--- config.mk ---
export PLATFORM = asap7
export DESIGN_NAME = mem_arb_wrr_sched
export DESIGN_NICKNAME = d
export VERILOG_FILES = /design/src/rtl/mem_arb_pkg.sv /design/src/rtl/mem_arb_rr_pick.sv /design/src/rtl/mem_arb_wrr_sched.sv
export SDC_FILE = /design/constraint.sdc
export NUM_CORES = 1
export LEC_CHECK = 0
export CELL_PAD_IN_SITES_DETAIL_PLACEMENT = 0
export CELL_PAD_IN_SITES_GLOBAL_PLACEMENT = 2
export CORE_MARGIN = 1
export CORE_UTILIZATION = 25
export CORNER = BC
export DETAILED_ROUTE_END_ITERATION = 16
export DONT_BUFFER_PORTS = 1
export PLACE_DENSITY = 0.54
export SETUP_SLACK_MARGIN = 40.0
export SYNTH_ARGS = -nofsm -noshare
export SYNTH_HDL_FRONTEND = slang
export SYNTH_SLANG_ARGS = --single-unit
export TNS_END_PERCENT = 100
--- constraint.sdc ---
# times in ps, capacitances in fF
create_clock -name clk -period 310 [get_ports clk]
set_clock_uncertainty 5 [all_clocks]
set_input_delay 31 -clock clk [delete_from_list [all_inputs] [get_ports clk]]
set_output_delay 31 -clock clk [all_outputs]
set_load 1 [all_outputs]
--- src/rtl/mem_arb_pkg.sv ---
// Shared types and helpers for the memory arbiter grant scheduler.
// Latency: none (types, constants and a combinational helper only).
// Backpressure: not applicable.
package mem_arb_pkg;

    typedef enum logic {
        IDLE = 1'b0,
        BUSY = 1'b1
    } sched_state_t;

    localparam logic MODE_FIXED = 1'b0;
    localparam logic MODE_WRR   = 1'b1;

    // Upper bound on the client count; onehot_to_id works on this width.
    localparam int MAX_CLIENTS = 8;

    // Binary index of the set bit in a one-hot vector (0 when empty).
    function automatic logic [2:0] onehot_to_id(input logic [MAX_CLIENTS-1:0] oh);
        logic [2:0] id;
        id = '0;
        for (int i = 0; i < MAX_CLIENTS; i++) begin
            if (oh[i]) begin
                id = 3'(i);
            end
        end
        return id;
    endfunction

endpackage

--- src/rtl/mem_arb_rr_pick.sv ---
// Round-robin picker: first eligible client at or above ptr_i, wrapping to 0.
// Latency: purely combinational.
// Backpressure: none; found_o is low when no client is eligible.
// Ports: eligible_i (request mask), ptr_i (search start), win_o (one-hot), found_o.
module mem_arb_rr_pick #(
    parameter int CLIENTS  = 3,
    parameter int ID_WIDTH = 2
) (
    input  logic [CLIENTS-1:0]  eligible_i,
    input  logic [ID_WIDTH-1:0] ptr_i,
    output logic [CLIENTS-1:0]  win_o,
    output logic                found_o
);

    logic [CLIENTS-1:0] rot;
    logic [CLIENTS-1:0] rot_oh;

    always_comb begin
        // Rotate right by ptr so the search start lands on bit 0.
        rot    = CLIENTS'({eligible_i, eligible_i} >> ptr_i);
        // Isolate the lowest set bit.
        rot_oh = rot & (~rot + CLIENTS'(1));
        // Rotate the one-hot result back into client index space.
        win_o   = CLIENTS'(({rot_oh, rot_oh} << ptr_i) >> CLIENTS);
        found_o = |eligible_i;
    end

endmodule

--- src/rtl/mem_arb_wrr_sched.sv ---
// Grant scheduler for the shared memory port: fixed priority or credit-based WRR.
// Latency: grant registered one cycle after the arbitration (IDLE) cycle.
// Backpressure: grant is held until m_ack; enable=0 blocks new grants only.
// Ports: clk, rst (async active-low), enable, mode, weights, req, m_ack -> gnt, gnt_valid, gnt_id.
module mem_arb_wrr_sched
    import mem_arb_pkg::*;
#(
    parameter  int CLIENTS      = 3,
    parameter  int WEIGHT_WIDTH = 4,
    localparam int ID_WIDTH     = (CLIENTS > 1) ? $clog2(CLIENTS) : 1
) (
    input  logic                            clk,
    input  logic                            rst,
    input  logic                            enable,
    input  logic                            mode,
    input  logic [CLIENTS*WEIGHT_WIDTH-1:0] weights,
    input  logic [CLIENTS-1:0]              req,
    input  logic                            m_ack,
    output logic [CLIENTS-1:0]              gnt,
    output logic                            gnt_valid,
    output logic [ID_WIDTH-1:0]             gnt_id
);

    sched_state_t              state_q, state_d;
    logic [CLIENTS-1:0]        gnt_q, gnt_d;
    logic [ID_WIDTH-1:0]       gnt_id_q, gnt_id_d;
    logic [ID_WIDTH-1:0]       ptr_q, ptr_d;
    logic [WEIGHT_WIDTH-1:0]   credit_q [CLIENTS];
    logic [WEIGHT_WIDTH-1:0]   credit_d [CLIENTS];
    logic [WEIGHT_WIDTH-1:0]   credit_src [CLIENTS];

    logic                      reload;
    logic                      last_credit;
    logic [CLIENTS-1:0]        elig_wrr;
    logic [CLIENTS-1:0]        pick_elig;
    logic [ID_WIDTH-1:0]       pick_ptr;
    logic [CLIENTS-1:0]        win;
    logic                      found;
    logic [ID_WIDTH-1:0]       win_id;

    // Credit view for this arbitration cycle: if no requester has credit left,
    // every counter reloads to max(weight,1) and the pick uses those values.
    always_comb begin
        reload     = 1'b1;
        elig_wrr   = '0;
        credit_src = credit_q;
        for (int i = 0; i < CLIENTS; i++) begin
            if (req[i] && (credit_q[i] != '0)) begin
                reload = 1'b0;
            end
        end
        for (int i = 0; i < CLIENTS; i++) begin
            if (reload) begin
                credit_src[i] = (weights[i*WEIGHT_WIDTH +: WEIGHT_WIDTH] == '0)
                              ? WEIGHT_WIDTH'(1)
                              : weights[i*WEIGHT_WIDTH +: WEIGHT_WIDTH];
            end
            elig_wrr[i] = req[i] && (credit_src[i] != '0);
        end
    end

    // Fixed priority reuses the picker with the pointer pinned at 0.
    assign pick_elig = (mode == MODE_WRR) ? elig_wrr : req;
    assign pick_ptr  = (mode == MODE_WRR) ? ptr_q : '0;

    mem_arb_rr_pick #(
        .CLIENTS  (CLIENTS),
        .ID_WIDTH (ID_WIDTH)
    ) u_pick (
        .eligible_i (pick_elig),
        .ptr_i      (pick_ptr),
        .win_o      (win),
        .found_o    (found)
    );

    assign win_id = ID_WIDTH'(onehot_to_id(MAX_CLIENTS'(win)));

    always_comb begin
        state_d     = state_q;
        gnt_d       = gnt_q;
        gnt_id_d    = gnt_id_q;
        ptr_d       = ptr_q;
        credit_d    = credit_q;
        last_credit = 1'b0;
        case (state_q)
            IDLE: begin
                if (enable && found) begin
                    state_d  = BUSY;
                    gnt_d    = win;
                    gnt_id_d = win_id;
                    if (mode == MODE_WRR) begin
                        for (int i = 0; i < CLIENTS; i++) begin
                            credit_d[i] = credit_src[i];
                            if (win[i]) begin
                                credit_d[i] = credit_src[i] - WEIGHT_WIDTH'(1);
                                if (credit_src[i] == WEIGHT_WIDTH'(1)) begin
                                    last_credit = 1'b1;
                                end
                            end
                        end
                        // Stay on the winner while it still has credit.
                        if (last_credit) begin
                            ptr_d = (win_id == ID_WIDTH'(CLIENTS - 1))
                                  ? '0 : win_id + ID_WIDTH'(1);
                        end else begin
                            ptr_d = win_id;
                        end
                    end
                end
            end
            BUSY: begin
                if (m_ack) begin
                    state_d  = IDLE;
                    gnt_d    = '0;
                    gnt_id_d = '0;
                end
            end
            default: begin
                state_d = IDLE;
            end
        endcase
    end

    always_ff @(posedge clk or negedge rst) begin
        if (!rst) begin
            state_q  <= IDLE;
            gnt_q    <= '0;
            gnt_id_q <= '0;
            ptr_q    <= '0;
            for (int i = 0; i < CLIENTS; i++) begin
                credit_q[i] <= '0;
            end
        end else begin
            state_q  <= state_d;
            gnt_q    <= gnt_d;
            gnt_id_q <= gnt_id_d;
            ptr_q    <= ptr_d;
            credit_q <= credit_d;
        end
    end

    assign gnt       = gnt_q;
    assign gnt_valid = |gnt_q;
    assign gnt_id    = gnt_id_q;

endmodule

==> results by group, run 1 <==
Synthesis
  • Syn avg cell area: 0.1260 µm²
  • Register area share after synthesis: 27.35%
  • Main flop type after synthesis: DFFASRHQNx1
  • Mapped Cells: 198
  • Yosys warns: 1
  • Largest area contributor in the netlist: DFFASRHQNx1
  • Post-synth ARST share: 100.0%
  • #FFs+latches synth: 18
  • Post-Syn Area: 24.95 µm²
  • Ranking of synthesized cells by area: DFFASRHQNx1 27%, NAND2x1 7.4%, AO21x1 7.0%, INVx1 4.6%, AND2x2 4.2%
  • Synth top area share: 27.35%
  • Netlist cell types: 42

Worst setup path
  • Crit path DAT: 325 ps
  • Crit path capture type: register
  • Reg-to-reg slack, setup: 5 ps
  • Crit-path cells: AND4x1 -> OA222x2 -> BUFx4f -> AND3x1 -> OA21x2 -> AO221x1 -> AND4x2 -> AND2x4 -> AND5x2 -> AO221x2
  • Delay-heaviest family, CP: simple AND/OR/NAND/NOR gates
  • Critical path's largest stage delay: 49 ps
  • CP max FO: 5
  • Crit path kind: reg -> reg
  • CP startpoint: credit_q[10]
  • WP data required: 330 ps
  • R2R Path Start: credit_q[10]
  • CP bufs+invs: 1
  • Worst-path cell with the longest stage delay: DFFASRHQNx1
  • Startpoint Class: register

GRT
  • Global Route Usage Sum: 5.663%
  • First-pass GRT wire length: 1031 µm
  • Vias in the first global route: 1932
  • Total congestion overflow: 0
  • Largest net degree at the start of global routing: 19

Run
  • Max_cap viols: 0

Drt
  • Drt drc: 0
  • WL M2: 282 µm
  • Final ANT Viol Nets: 0
  • DR iter-0 viols: 70
  • Routed wl M3: 296 µm
  • M4 wire len: 48 µm
  • DR pass1 iterations: 4
  • Vias per Instance: 6.366
  • Routed WL: 669 µm
  • Vias: 2088
  • WL/cell: 2.040 µm

Layout
  • Diode count: 0
  • Fill cells: 484
  • Fraction of layout instances using a drive strength above 1: 39.84%
  • Design Area, Final: 32.40 µm²
  • Area grow syn2layout: 29.87%
  • Nets: 277

Floorplanning
  • Die area: 143.7 µm²
  • I/O pin count: 26
  • DIE WIDTH: 11.99 µm
  • Initial Util: 25.83%
  • Chip Height: 11.99 µm
  • Rows: 36
  • Core Box Area: 96.58 µm²

Placement
  • RePlAce Congestion: 0.5408
  • Port buffer count: 0
  • DPL Wire Length: 503.6 µm
  • Post-Place Cell Area: 28.99 µm²

STA
  • Final period utilization: 98.54%
  • Minimum clock period after layout: 305.5 ps
  • Final hold violations: 0
  • Fmax: 3274 MHz
  • Worst-margin pin slew: 64.97 ps
  • Worst hold margin: 5.613 ps
  • Worst relative slew slack: 79.70%
  • RSZ-0062 raised after global routing: true
  • Final Slew Violations: 0
  • # setup viols final: 0

Hold path
  • Hold Path Class: in -> reg
  • HP Start: m_ack

Clock network
  • CTS Buf Count: 3
  • H-tree lvl count: 1
  • Clk Latency, worst-skew pair: 35 ps
  • CTS clk-pin slew, worst paths: 27 ps
  • CTS root buffer: BUFx2
  • Sink Count: 18
  • CTS tree: built
  • Clock buffer depth: 2

Pwr
  • Cell Pwr Density: 21330 nW/µm²
  • Peak supply drop: 3.769 mV
  • Total design power: 690.9 µW
  • Leak pwr: 0.01858 µW

Status
  • Status: completed
synth_stat cells, types with 2 or more instances:
library cell,number
INVx1,26
NAND2x1,21
AO21x1,20
DFFASRHQNx1,18
AND2x2,12
AND3x1,10
NOR2x1,9
OA21x2,8
OR2x2,6
BUFx2,5
OA211x2,5
AO221x1,4
AOI211x1,4
NOR3x1,4
OR3x1,4
AND4x1,3
NAND3x1,3
OAI21x1,3
XNOR2x2,3
AND4x2,2
AND5x1,2
AO22x1,2
AOI21x1,2
AOI22x1,2
BUFx3,2
OA22x2,2
final cells by class:
type,instances,area (µm²),area share (%)
multi-input cells,145,16.74,51.66
inverters,26,1.137,3.510
well taps,72,2.100,6.481
clock buffers,4,0.3937,1.215
tie cells,18,0.7873,2.430
repair buffers,45,4.418,13.64
flip-flops and latches,18,6.823,21.06
cells in the final DEF (no fill, tap or decap), types with 2 or more instances in the layout:
| master | Yosys | routed |
|---|---|---|
| OA21x2 | 8 | 8 |
| XNOR2x2 | 3 | 3 |
| OR2x2 | 6 | 6 |
| AOI22x1 | 2 | 2 |
| AND2x2 | 12 | 8 |
| BUFx6f | 1 | 9 |
| AND4x2 | 2 | 2 |
| OAI21x1 | 3 | 3 |
| NAND2x2 | 0 | 4 |
| AO21x1 | 20 | 20 |
| BUFx3 | 2 | 30 |
| AO221x1 | 4 | 4 |
| OA211x2 | 5 | 5 |
| NOR3x1 | 4 | 4 |
| NAND3x1 | 3 | 3 |
| OR3x1 | 4 | 4 |
| NOR2x1 | 9 | 9 |
| BUFx2 | 5 | 8 |
| NAND2x1 | 21 | 18 |
| AND4x1 | 3 | 3 |
| AOI211x1 | 4 | 4 |
| INVx1 | 26 | 26 |
| OA22x2 | 2 | 2 |
| AND5x2 | 1 | 2 |
| TIEHIx1 | 1 | 18 |
| AND3x1 | 10 | 10 |
| AND2x4 | 1 | 5 |
| DFFASRHQNx1 | 18 | 18 |
| AOI21x1 | 2 | 2 |
per-layer routing:
layer | GRT usage (%) | share of wire, % | vias up
M7 | 0 | 0 | -
M3 | 10.16 | 44 | 103
M5 | 2.694 | 6.1 | 0
M4 | 1.520 | 7.2 | 25
M2 | 13.46 | 42 | 1166
M1 | - | - | 794
M6 | 0 | 0 | 0
power breakdown:
group          leakage [µW]  internal, µW  switching, µW  total [µW]
combinational        0.0163           252            224         475
sequential          0.00203           133           24.1         157
clock              0.000283          27.7           31.2        58.9
total                0.0186           412            279         691
worst reg2reg max path, stage by stage, from the launching register on:
cell and delay (ps):
DFFASRHQNx1 49, AND4x1 30, OA222x2 39, BUFx4f 20, AND3x1 21, OA21x2 21, AO221x1 21, AND4x2 33
AND2x4 19, AND5x2 23, AO221x2 16
kinds of logic after synthesis:
logic type	Yosys count	share of synthesized area, %
XOR/XNOR	4	2.572
flip-flops	18	27.35
AND/OR/NAND/NOR	80	32.09
other	1	0.1753
buffers and inverters	35	8.358
AO/OA/AOI/OAI	60	29.46
stage by stage:
step | setup WS (ps) | cells | util [%] | TNS [ps]
final | 4.526 | 328 | 33.54 | 0
after global routing | -1.452 | 328 | 33.54 | -4.616
after CTS | 7.367 | 323 | 32.94 | 0
after detailed placement | 1.009 | 295 | 30.01 | 0
after global placement | 2.986 | 295 | 30.01 | 0
after floorplan | 11.91 | 215 | - | 0
state kept, by name, summed over array words and instances, names as in the netlist:
signal,count
gnt,2
credit_q,12
ptr_q,2
state_q,1
gnt_id,1
path summary, 6_finish.rpt:
path,end,cells past startpoint
setup / recovery,credit_q[6],10
hold / removal,state_q,3
setup reg to reg,credit_q[6],10
hold reg to reg,state_q,1
max in group asynchronous,credit_q[2],2
min in group asynchronous,ptr_q[1],2
what timing repair did:
action | in CTS | in global routing
pin swaps | 14 | 14
cloned | 1 | 0
endpoints found under the setup margin | 17 | 17
setup buffers | 18 | 5
resized for setup | 10 | 2
endpoints found under the hold margin | 20 | 0
hold buffers | 5 | 0
Note: power is estimated with default switching activity, not from simulation.
==> run 2: changes to the inputs <==
PLACE_DENSITY = 0.52   (was 0.54)
clock period = 350 ps   (was 310 ps; I/O delays follow)
==> results by group, run 2 (synthesis results as in run 1) <==
GRT
  • Largest net degree at the start of global routing: 19 (unchanged)
  • Total congestion overflow: 0 (unchanged)
  • First-pass GRT wire length: 975 µm (-5.4%)
  • Vias in the first global route: 1813 (-6.2%)
  • Global Route Usage Sum: 5.334% (-0.33 points)

Hold path
  • Hold Path Class: in -> reg
  • HP Start: m_ack
  • Hold path depth: 3 (unchanged)
  • Worst hold endpoint: state_q

Worst setup path
  • Worst-path cell with the longest stage delay: DFFASRHQNx1
  • CP bufs+invs: 2 (+1)
  • Crit path capture type: register
  • WP data required: 368 ps (+38 ps)
  • Crit path kind: reg -> reg
  • Reg-to-reg slack, setup: 45 ps (+41 ps)
  • Critical path's largest stage delay: 50 ps (+2 ps)
  • R2R Path Start: credit_q[9]
  • Startpoint Class: register
  • Crit-path cells: AND4x2 -> OA222x2 -> BUFx3 -> NOR2x2 -> AOI221x1 -> BUFx3 -> AO21x1 -> AND4x2 -> AND2x4 -> AND5x2 -> AO221x2
  • Delay-heaviest family, CP: simple AND/OR/NAND/NOR gates
  • Crit path DAT: 323 ps (-2 ps)
  • Worst R2R End: credit_q[6]
  • FF-to-FF path depth: 11 (+1)
  • CP max FO: 5 (unchanged)

Pwr
  • Leak pwr: 0.01619 µW (-13%)
  • Peak supply drop: 2.479 mV (-34%)
  • Cell Pwr Density: 19220 nW/µm² (-9.9%)

Layout
  • Most flops, register: credit_q
  • Area grow syn2layout: 20.69%
  • Fraction of layout instances using a drive strength above 1: 34.85% (-5.0 points)
  • Diode count: 0 (unchanged)
  • Fill cells: 518 (+7.0%)
  • Nets: 262 (-5.4%)
  • Number of flip-flops in the largest register: 12 (unchanged)
  • Most frequent cells in the layout: 26 x INVx1, 23 x BUFx3, 21 x NAND2x1, 20 x AO21x1
  • Area occupied by multi-input gates: 16.08 µm² (-3.9%)
  • Sequential cell area: 6.823 µm² (unchanged)
  • Leading cell type in the layout, fill and taps excluded: INVx1

STA
  • Final period utilization: 87.08% (-11 points)
  • # setup viols final: 0 (unchanged)
  • Final hold violations: 0 (unchanged)
  • Final Slew Violations: 0 (unchanged)
  • Worst hold margin: 10.44 ps (+4.825 ps)
  • Worst relative slew slack: 80.75% (+1.1 points)
  • Minimum clock period after layout: 304.8 ps (-0.6877 ps)
  • Fmax: 3281 MHz (+0.23%)
  • RSZ-0062 raised after global routing: true
  • Worst-margin pin slew: 61.61 ps (-3.362 ps)
  • Total Neg Setup Slack: 0 ps (unchanged)

Clock network
  • CTS clk-pin slew, worst paths: 27 ps (about the same)
  • Sink Count: 18 (unchanged)
  • H-tree lvl count: 1 (unchanged)
  • Clock buffer depth: 2 (unchanged)
  • CTS Buf Count: 3 (unchanged)
  • CTS root buffer: BUFx2
  • Clk Latency, worst-skew pair: 35 ps (about the same)
  • CTS tree: built

Floorplanning
  • Core Box Area: 96.58 µm² (unchanged)
  • Initial Util: 25.83% (unchanged)
  • Rows: 36 (unchanged)
  • DIE WIDTH: 11.99 µm (unchanged)
  • I/O pin count: 26 (unchanged)
  • Die area: 143.7 µm² (unchanged)
  • Chip Height: 11.99 µm (unchanged)

Drt
  • Final ANT Viol Nets: 0 (unchanged)
  • Vias: 1948 (-6.7%)
  • Routed WL: 639 µm (-4.5%)
  • WL/cell: 2.042 µm (about the same)
  • Drt drc: 0 (unchanged)
  • Vias per Instance: 6.224 (-2.2%)
  • DR iter-0 viols: 28 (-60%)
  • DR pass1 iterations: 2 (-2)

Run
  • Max_cap viols: 0 (unchanged)

Placement
  • RePlAce Congestion: 0.5270 (-2.6%)
  • Port buffer count: 0 (unchanged)
  • DPL Wire Length: 490.6 µm (-2.6%)

Status
  • Status: completed
-- run 2: how the worst max path moves through the flow --
stage                     depth (start not counted)          end          from
after floorplan                                  11  credit_q[6]   credit_q[1]
after CTS                                        10  credit_q[6]   credit_q[9]
after detailed placement                         10  credit_q[6]  credit_q[11]
after global placement                           10  credit_q[6]  credit_q[11]
final                                            11  credit_q[6]   credit_q[9]
after global routing                             11  credit_q[6]   credit_q[9]
-- run 2: routing by layer --
layer,vias up,wire (µm),global-route usage (%)
M7,-,0,0
M6,0,0,0
M1,763,-,-
M2,1099,274,11.98
M3,72,310,10.85
M5,0,13,1.347
M4,14,41,1.683
-- run 2: area by class of cell --
class                           count  area share [%]
Sequential cell                    18           22.66
Tie cell                           18           2.615
Multi-Input combinational cell    144           53.41
Tap cell                           72           6.973
Inverter                           26           3.777
Clock buffer                        4           1.308
Timing Repair Buffer               31           9.249
-- run 2: power by group --
group          switching, µW  leakage [µW]  internal (µW)  total (µW)
registers               23.4       0.00203            117         141
clock network           27.9      0.000283           24.5        52.4
logic                    186        0.0139            199         385
total                    237        0.0162            341         579
-- run 2: worst reg2reg max path: stages, from the launching register on --
cell         delay (ps)
DFFASRHQNx1          50
AND4x2               31
OA222x2              32
BUFx3                20
NOR2x2                9
AOI221x1             21
BUFx3                19
AO21x1               13
AND4x2               29
AND2x4               19
AND5x2               28
AO221x2              16
-- run 2: repair_timing --
item / 4_1_cts / 5_1_grt
pin swaps: 2 / 7
endpoints found under the hold margin: 20 / 0
setup endpoints to repair: 16 / 13
hold buffers: 5 / 0
setup buffers: 10 / 8
gates resized for setup: 4 / 3
cloned: 0 / 1
-- run 2: stage by stage --
stage	power, µW	cells	worst slack [ps]	cell area, µm²	utilization (%)
2_1_floorplan	445.7	215	40.23	25.69	-
3_5_place_dp	477.3	285	25.67	27.51	28.49
3_3_place_gp	482.1	285	23.41	27.51	28.49
4_1_cts	558.6	304	40.25	29.23	30.27
5_1_grt	602.1	313	37.55	30.11	31.17
6_report	578.7	313	45.21	30.11	31.17
==> run 3: changes to the inputs <==
PLACE_DENSITY = 0.54   (was 0.52)
SYNTH_HIERARCHICAL = 1   (was not set)
SYNTH_MINIMUM_KEEP_SIZE = 0   (was not set)
clock period = 260 ps   (was 350 ps; I/O delays follow)
==> results by group, run 3 <==
GRT
  • Total congestion overflow: 0 (unchanged)
  • First-pass GRT wire length: 990 µm (+1.5%)
  • Largest net degree at the start of global routing: 20 (+1)
  • Vias in the first global route: 1991 (+9.8%)
  • Global Route Usage Sum: 5.314% (-0.020 points)

Floorplanning
  • Core Box Area: 100.3 µm² (+3.9%)
  • DIE WIDTH: 12.12 µm (+1.1%)
  • I/O pin count: 26 (unchanged)
  • Die area: 146.9 µm² (+2.2%)
  • Initial Util: 25.53% (-0.30 points)
  • Chip Height: 12.12 µm (+1.1%)
  • Rows: 37 (+2.8%)

Synthesis
  • Post-Syn Area: 25.62 µm² (+2.7%)
  • Register area share after synthesis: 28.12% (+0.76 points)
  • Mapped Cells: 210 (+6.1%)
  • Ranking of synthesized cells by area: DFFASRHQNx1 28%, NAND2x1 7.9%, INVx1 5.6%, AO21x1 5.5%, OA21x2 4.8%
  • Synth top area share: 28.12% (+0.76 points)
  • Main flop type after synthesis: DFFASRHQNx1
  • Netlist cell types: 36 (-14%)
  • Largest area contributor in the netlist: DFFASRHQNx1
  • Post-synth ARST share: 100.0% (unchanged)
  • Count leader, synth: INVx1
  • Yosys warns: 33 (+32)
  • #FFs+latches synth: 19 (+1)
  • Syn avg cell area: 0.1220 µm² (-3.2%)
  • Commonest cells in the netlist: 33 x INVx1, 23 x NAND2x1, 19 x DFFASRHQNx1

Hold path
  • Hold Path Class: in -> async

Worst setup path
  • Cell count along the critical path: 12 (+1)
  • Crit path kind: reg -> reg
  • Most numerous cell on the critical path: AOI21x1
  • Crit-path cells: AND4x2 -> OA222x2 -> BUFx6f -> NAND2x2 -> AOI21x1 -> AOI21x1 -> OR3x1 -> AND3x4 -> AND2x4 -> OA211x2 -> AO33x2 -> AOI211x1
  • WP data required: 278 ps (-90 ps)
  • Critical path's largest stage delay: 48 ps (-3 ps)
  • CP bufs+invs: 1 (-1)
  • Worst-path cell with the longest stage delay: DFFASRHQNx1
  • R2R Path Start: credit_q[7]
  • Startpoint Class: register
  • Reg-to-reg slack, setup: -37 ps (-82 ps)
  • FF-to-FF path depth: 12 (+1)
  • Delay-heaviest family, CP: compound AO/OA/AOI/OAI gates
  • Crit path DAT: 314 ps (-9 ps)
  • Worst R2R End: credit_q[11]
  • Crit path capture type: register
  • CP max FO: 5 (unchanged)
  • CP startpoint: credit_q[7]
  • Worst setup endpoint: credit_q[11]

Clock network
  • CTS Buf Count: 3 (unchanged)
  • Clk Latency, worst-skew pair: 35 ps (about the same)
  • H-tree lvl count: 1 (unchanged)
  • Clock buffer depth: 2 (unchanged)
  • CTS clk-pin slew, worst paths: 27 ps (about the same)
  • Sink Count: 19 (+1)
  • CTS root buffer: BUFx2
  • CTS tree: built

STA
  • Minimum clock period after layout: 296.6 ps (-8.183 ps)
  • Worst relative slew slack: 80.31% (-0.44 points)
  • Fmax: 3372 MHz (+2.8%)
  • Final Slew Violations: 0 (unchanged)
  • Worst-margin pin slew: 63.02 ps (+1.408 ps)
  • Final hold violations: 0 (unchanged)
  • RSZ-0062 raised after global routing: true
  • Final period utilization: 114.1% (+27 points)
  • Setup ws final: -36.60 ps (-81.82 ps)
  • # setup viols final: 18 (+18)

Run
  • Max_cap viols: 0 (unchanged)

Drt
  • Drt drc: 0 (unchanged)
  • Vias: 2096 (+7.6%)
  • DR iter-0 viols: 27 (-3.6%)
  • DR pass1 iterations: 3 (+1)
  • Routed WL: 625 µm (-2.2%)
  • Vias per Instance: 5.806 (-6.7%)
  • WL/cell: 1.731 µm (-15%)
  • Final ANT Viol Nets: 0 (unchanged)

Layout
  • Most frequent cells in the layout: 47 x BUFx3, 29 x INVx1, 21 x NAND2x1, 19 x DFFASRHQNx1, 19 x TIEHIx1
  • Fraction of layout instances using a drive strength above 1: 44.25% (+9.4 points)
  • Design Area, Final: 34.64 µm² (+15%)
  • Nets: 308 (+18%)
  • Area grow syn2layout: 35.23%
  • Fill cells: 535 (+3.3%)
  • Most flops, register: credit_q
  • Final core utilization: 34.52% (+3.4 points)
  • Leading cell type in the layout, fill and taps excluded: BUFx3
  • Diode count: 0 (unchanged)
  • Number of flip-flops in the largest register: 12 (unchanged)

Pwr
  • Leak pwr: 0.02129 µW (+32%)
  • Total design power: 730.7 µW (+26%)
  • Cell Pwr Density: 21090 nW/µm² (+9.7%)
  • Peak supply drop: 3.624 mV (+46%)

Placement
  • Port buffer count: 0 (unchanged)
  • Pre-CTS WS: -41.94 ps (-67.61 ps)
  • Post-Place Cell Area: 32.60 µm² (+18%)
  • RePlAce Congestion: 0.5237 (-0.63%)
  • DPL Wire Length: 506.1 µm (+3.2%)

Status
  • Status: finished with violations
  • Violated checks: negative setup slack
-- run 3: cell types whose count changed after synthesis, sizes merged, moves of 3 or more --
cell / previous run / this run
AO221: 5 / 2
AO21: 20 / 16
INV: 26 / 34
XNOR2: 3 / 7
AOI21: 2 / 5
NOR3: 4 / 7
OA21: 8 / 12
AOI211: 4 / 1
AND2: 13 / 9
-- run 3: logic make-up after synthesis --
family	count (synthesis)	synth area share [%]
flops	19	28.12
other cells	1	0.1707
buf+inv	43	8.879
xor+xnor	10	6.318
compound gates	53	24.02
simple gates	84	32.50
-- run 3: stage by stage --
step | TNS [ps] | hold WS, ps | instances
3_5_place_dp | -404.3 | 4.833 | 342
5_1_grt | -613.2 | 2.917 | 361
3_3_place_gp | -396.0 | 4.843 | 342
4_1_cts | -437.2 | 3.933 | 357
2_1_floorplan | -575.8 | 4.097 | 228
6_report | -459.1 | 2.649 | 361
-- run 3: worst min-delay path by stage --
stage / startpoint / end / cells after the start
finish: rst / credit_q[6] / 2
detailed placement: rst / gnt_id[0] / 0
CTS: rst / credit_q[6] / 2
floorplan: rst / credit_q[0] / 0
global placement: rst / gnt_id[0] / 0
global route: rst / credit_q[4] / 2
-- run 3: power breakdown --
group	switching, µW	internal (µW)	total [µW]	leakage, µW
clock network	37.4	20.6	58.0	0.000174
registers	23.6	158	181	0.00219
logic	215	276	491	0.0189
-- run 3: worst register-to-register path: stages, from the launching register on --
cell and delay (ps):
DFFASRHQNx1 48, AND4x2 29, OA222x2 35, BUFx6f 16
NAND2x2 7, AOI21x1 10, AOI21x1 11, OR3x1 26
AND3x4 22, AND2x4 14, OA211x2 21, AO33x2 29
AOI211x1 13
-- run 3: routing by layer --
| metal | up-vias | wire length, µm | global-route usage (%) |
|---|---|---|---|
| M1 | 848 | - | - |
| M2 | 1165 | 269 | 12.24 |
| M3 | 66 | 297 | 10.52 |
| M4 | 17 | 44 | 2.096 |
| M5 | 0 | 13 | 1.028 |
| M6 | 0 | 0 | 0 |
| M7 | - | 0 | 0 |
-- run 3: layout make-up --
type | instances | area, µm² | area share [%]
Tie cell | 19 | 0.8311 | 2.399
Sequential cell | 19 | 7.203 | 20.79
Inverter | 34 | 1.618 | 4.672
Clock buffer | 4 | 0.2916 | 0.8418
Multi-Input combinational cell | 147 | 16.42 | 47.39
Timing Repair Buffer | 64 | 6.124 | 17.68
Tap cell | 74 | 2.158 | 6.229
-- run 3: what timing repair did --
action	in CTS	in global routing
endpoints found under the hold margin	25	0
setup endpoints to repair	19	19
pin swaps	17	9
hold buffers	6	0
gates resized for setup	12	1
setup buffers	5	4
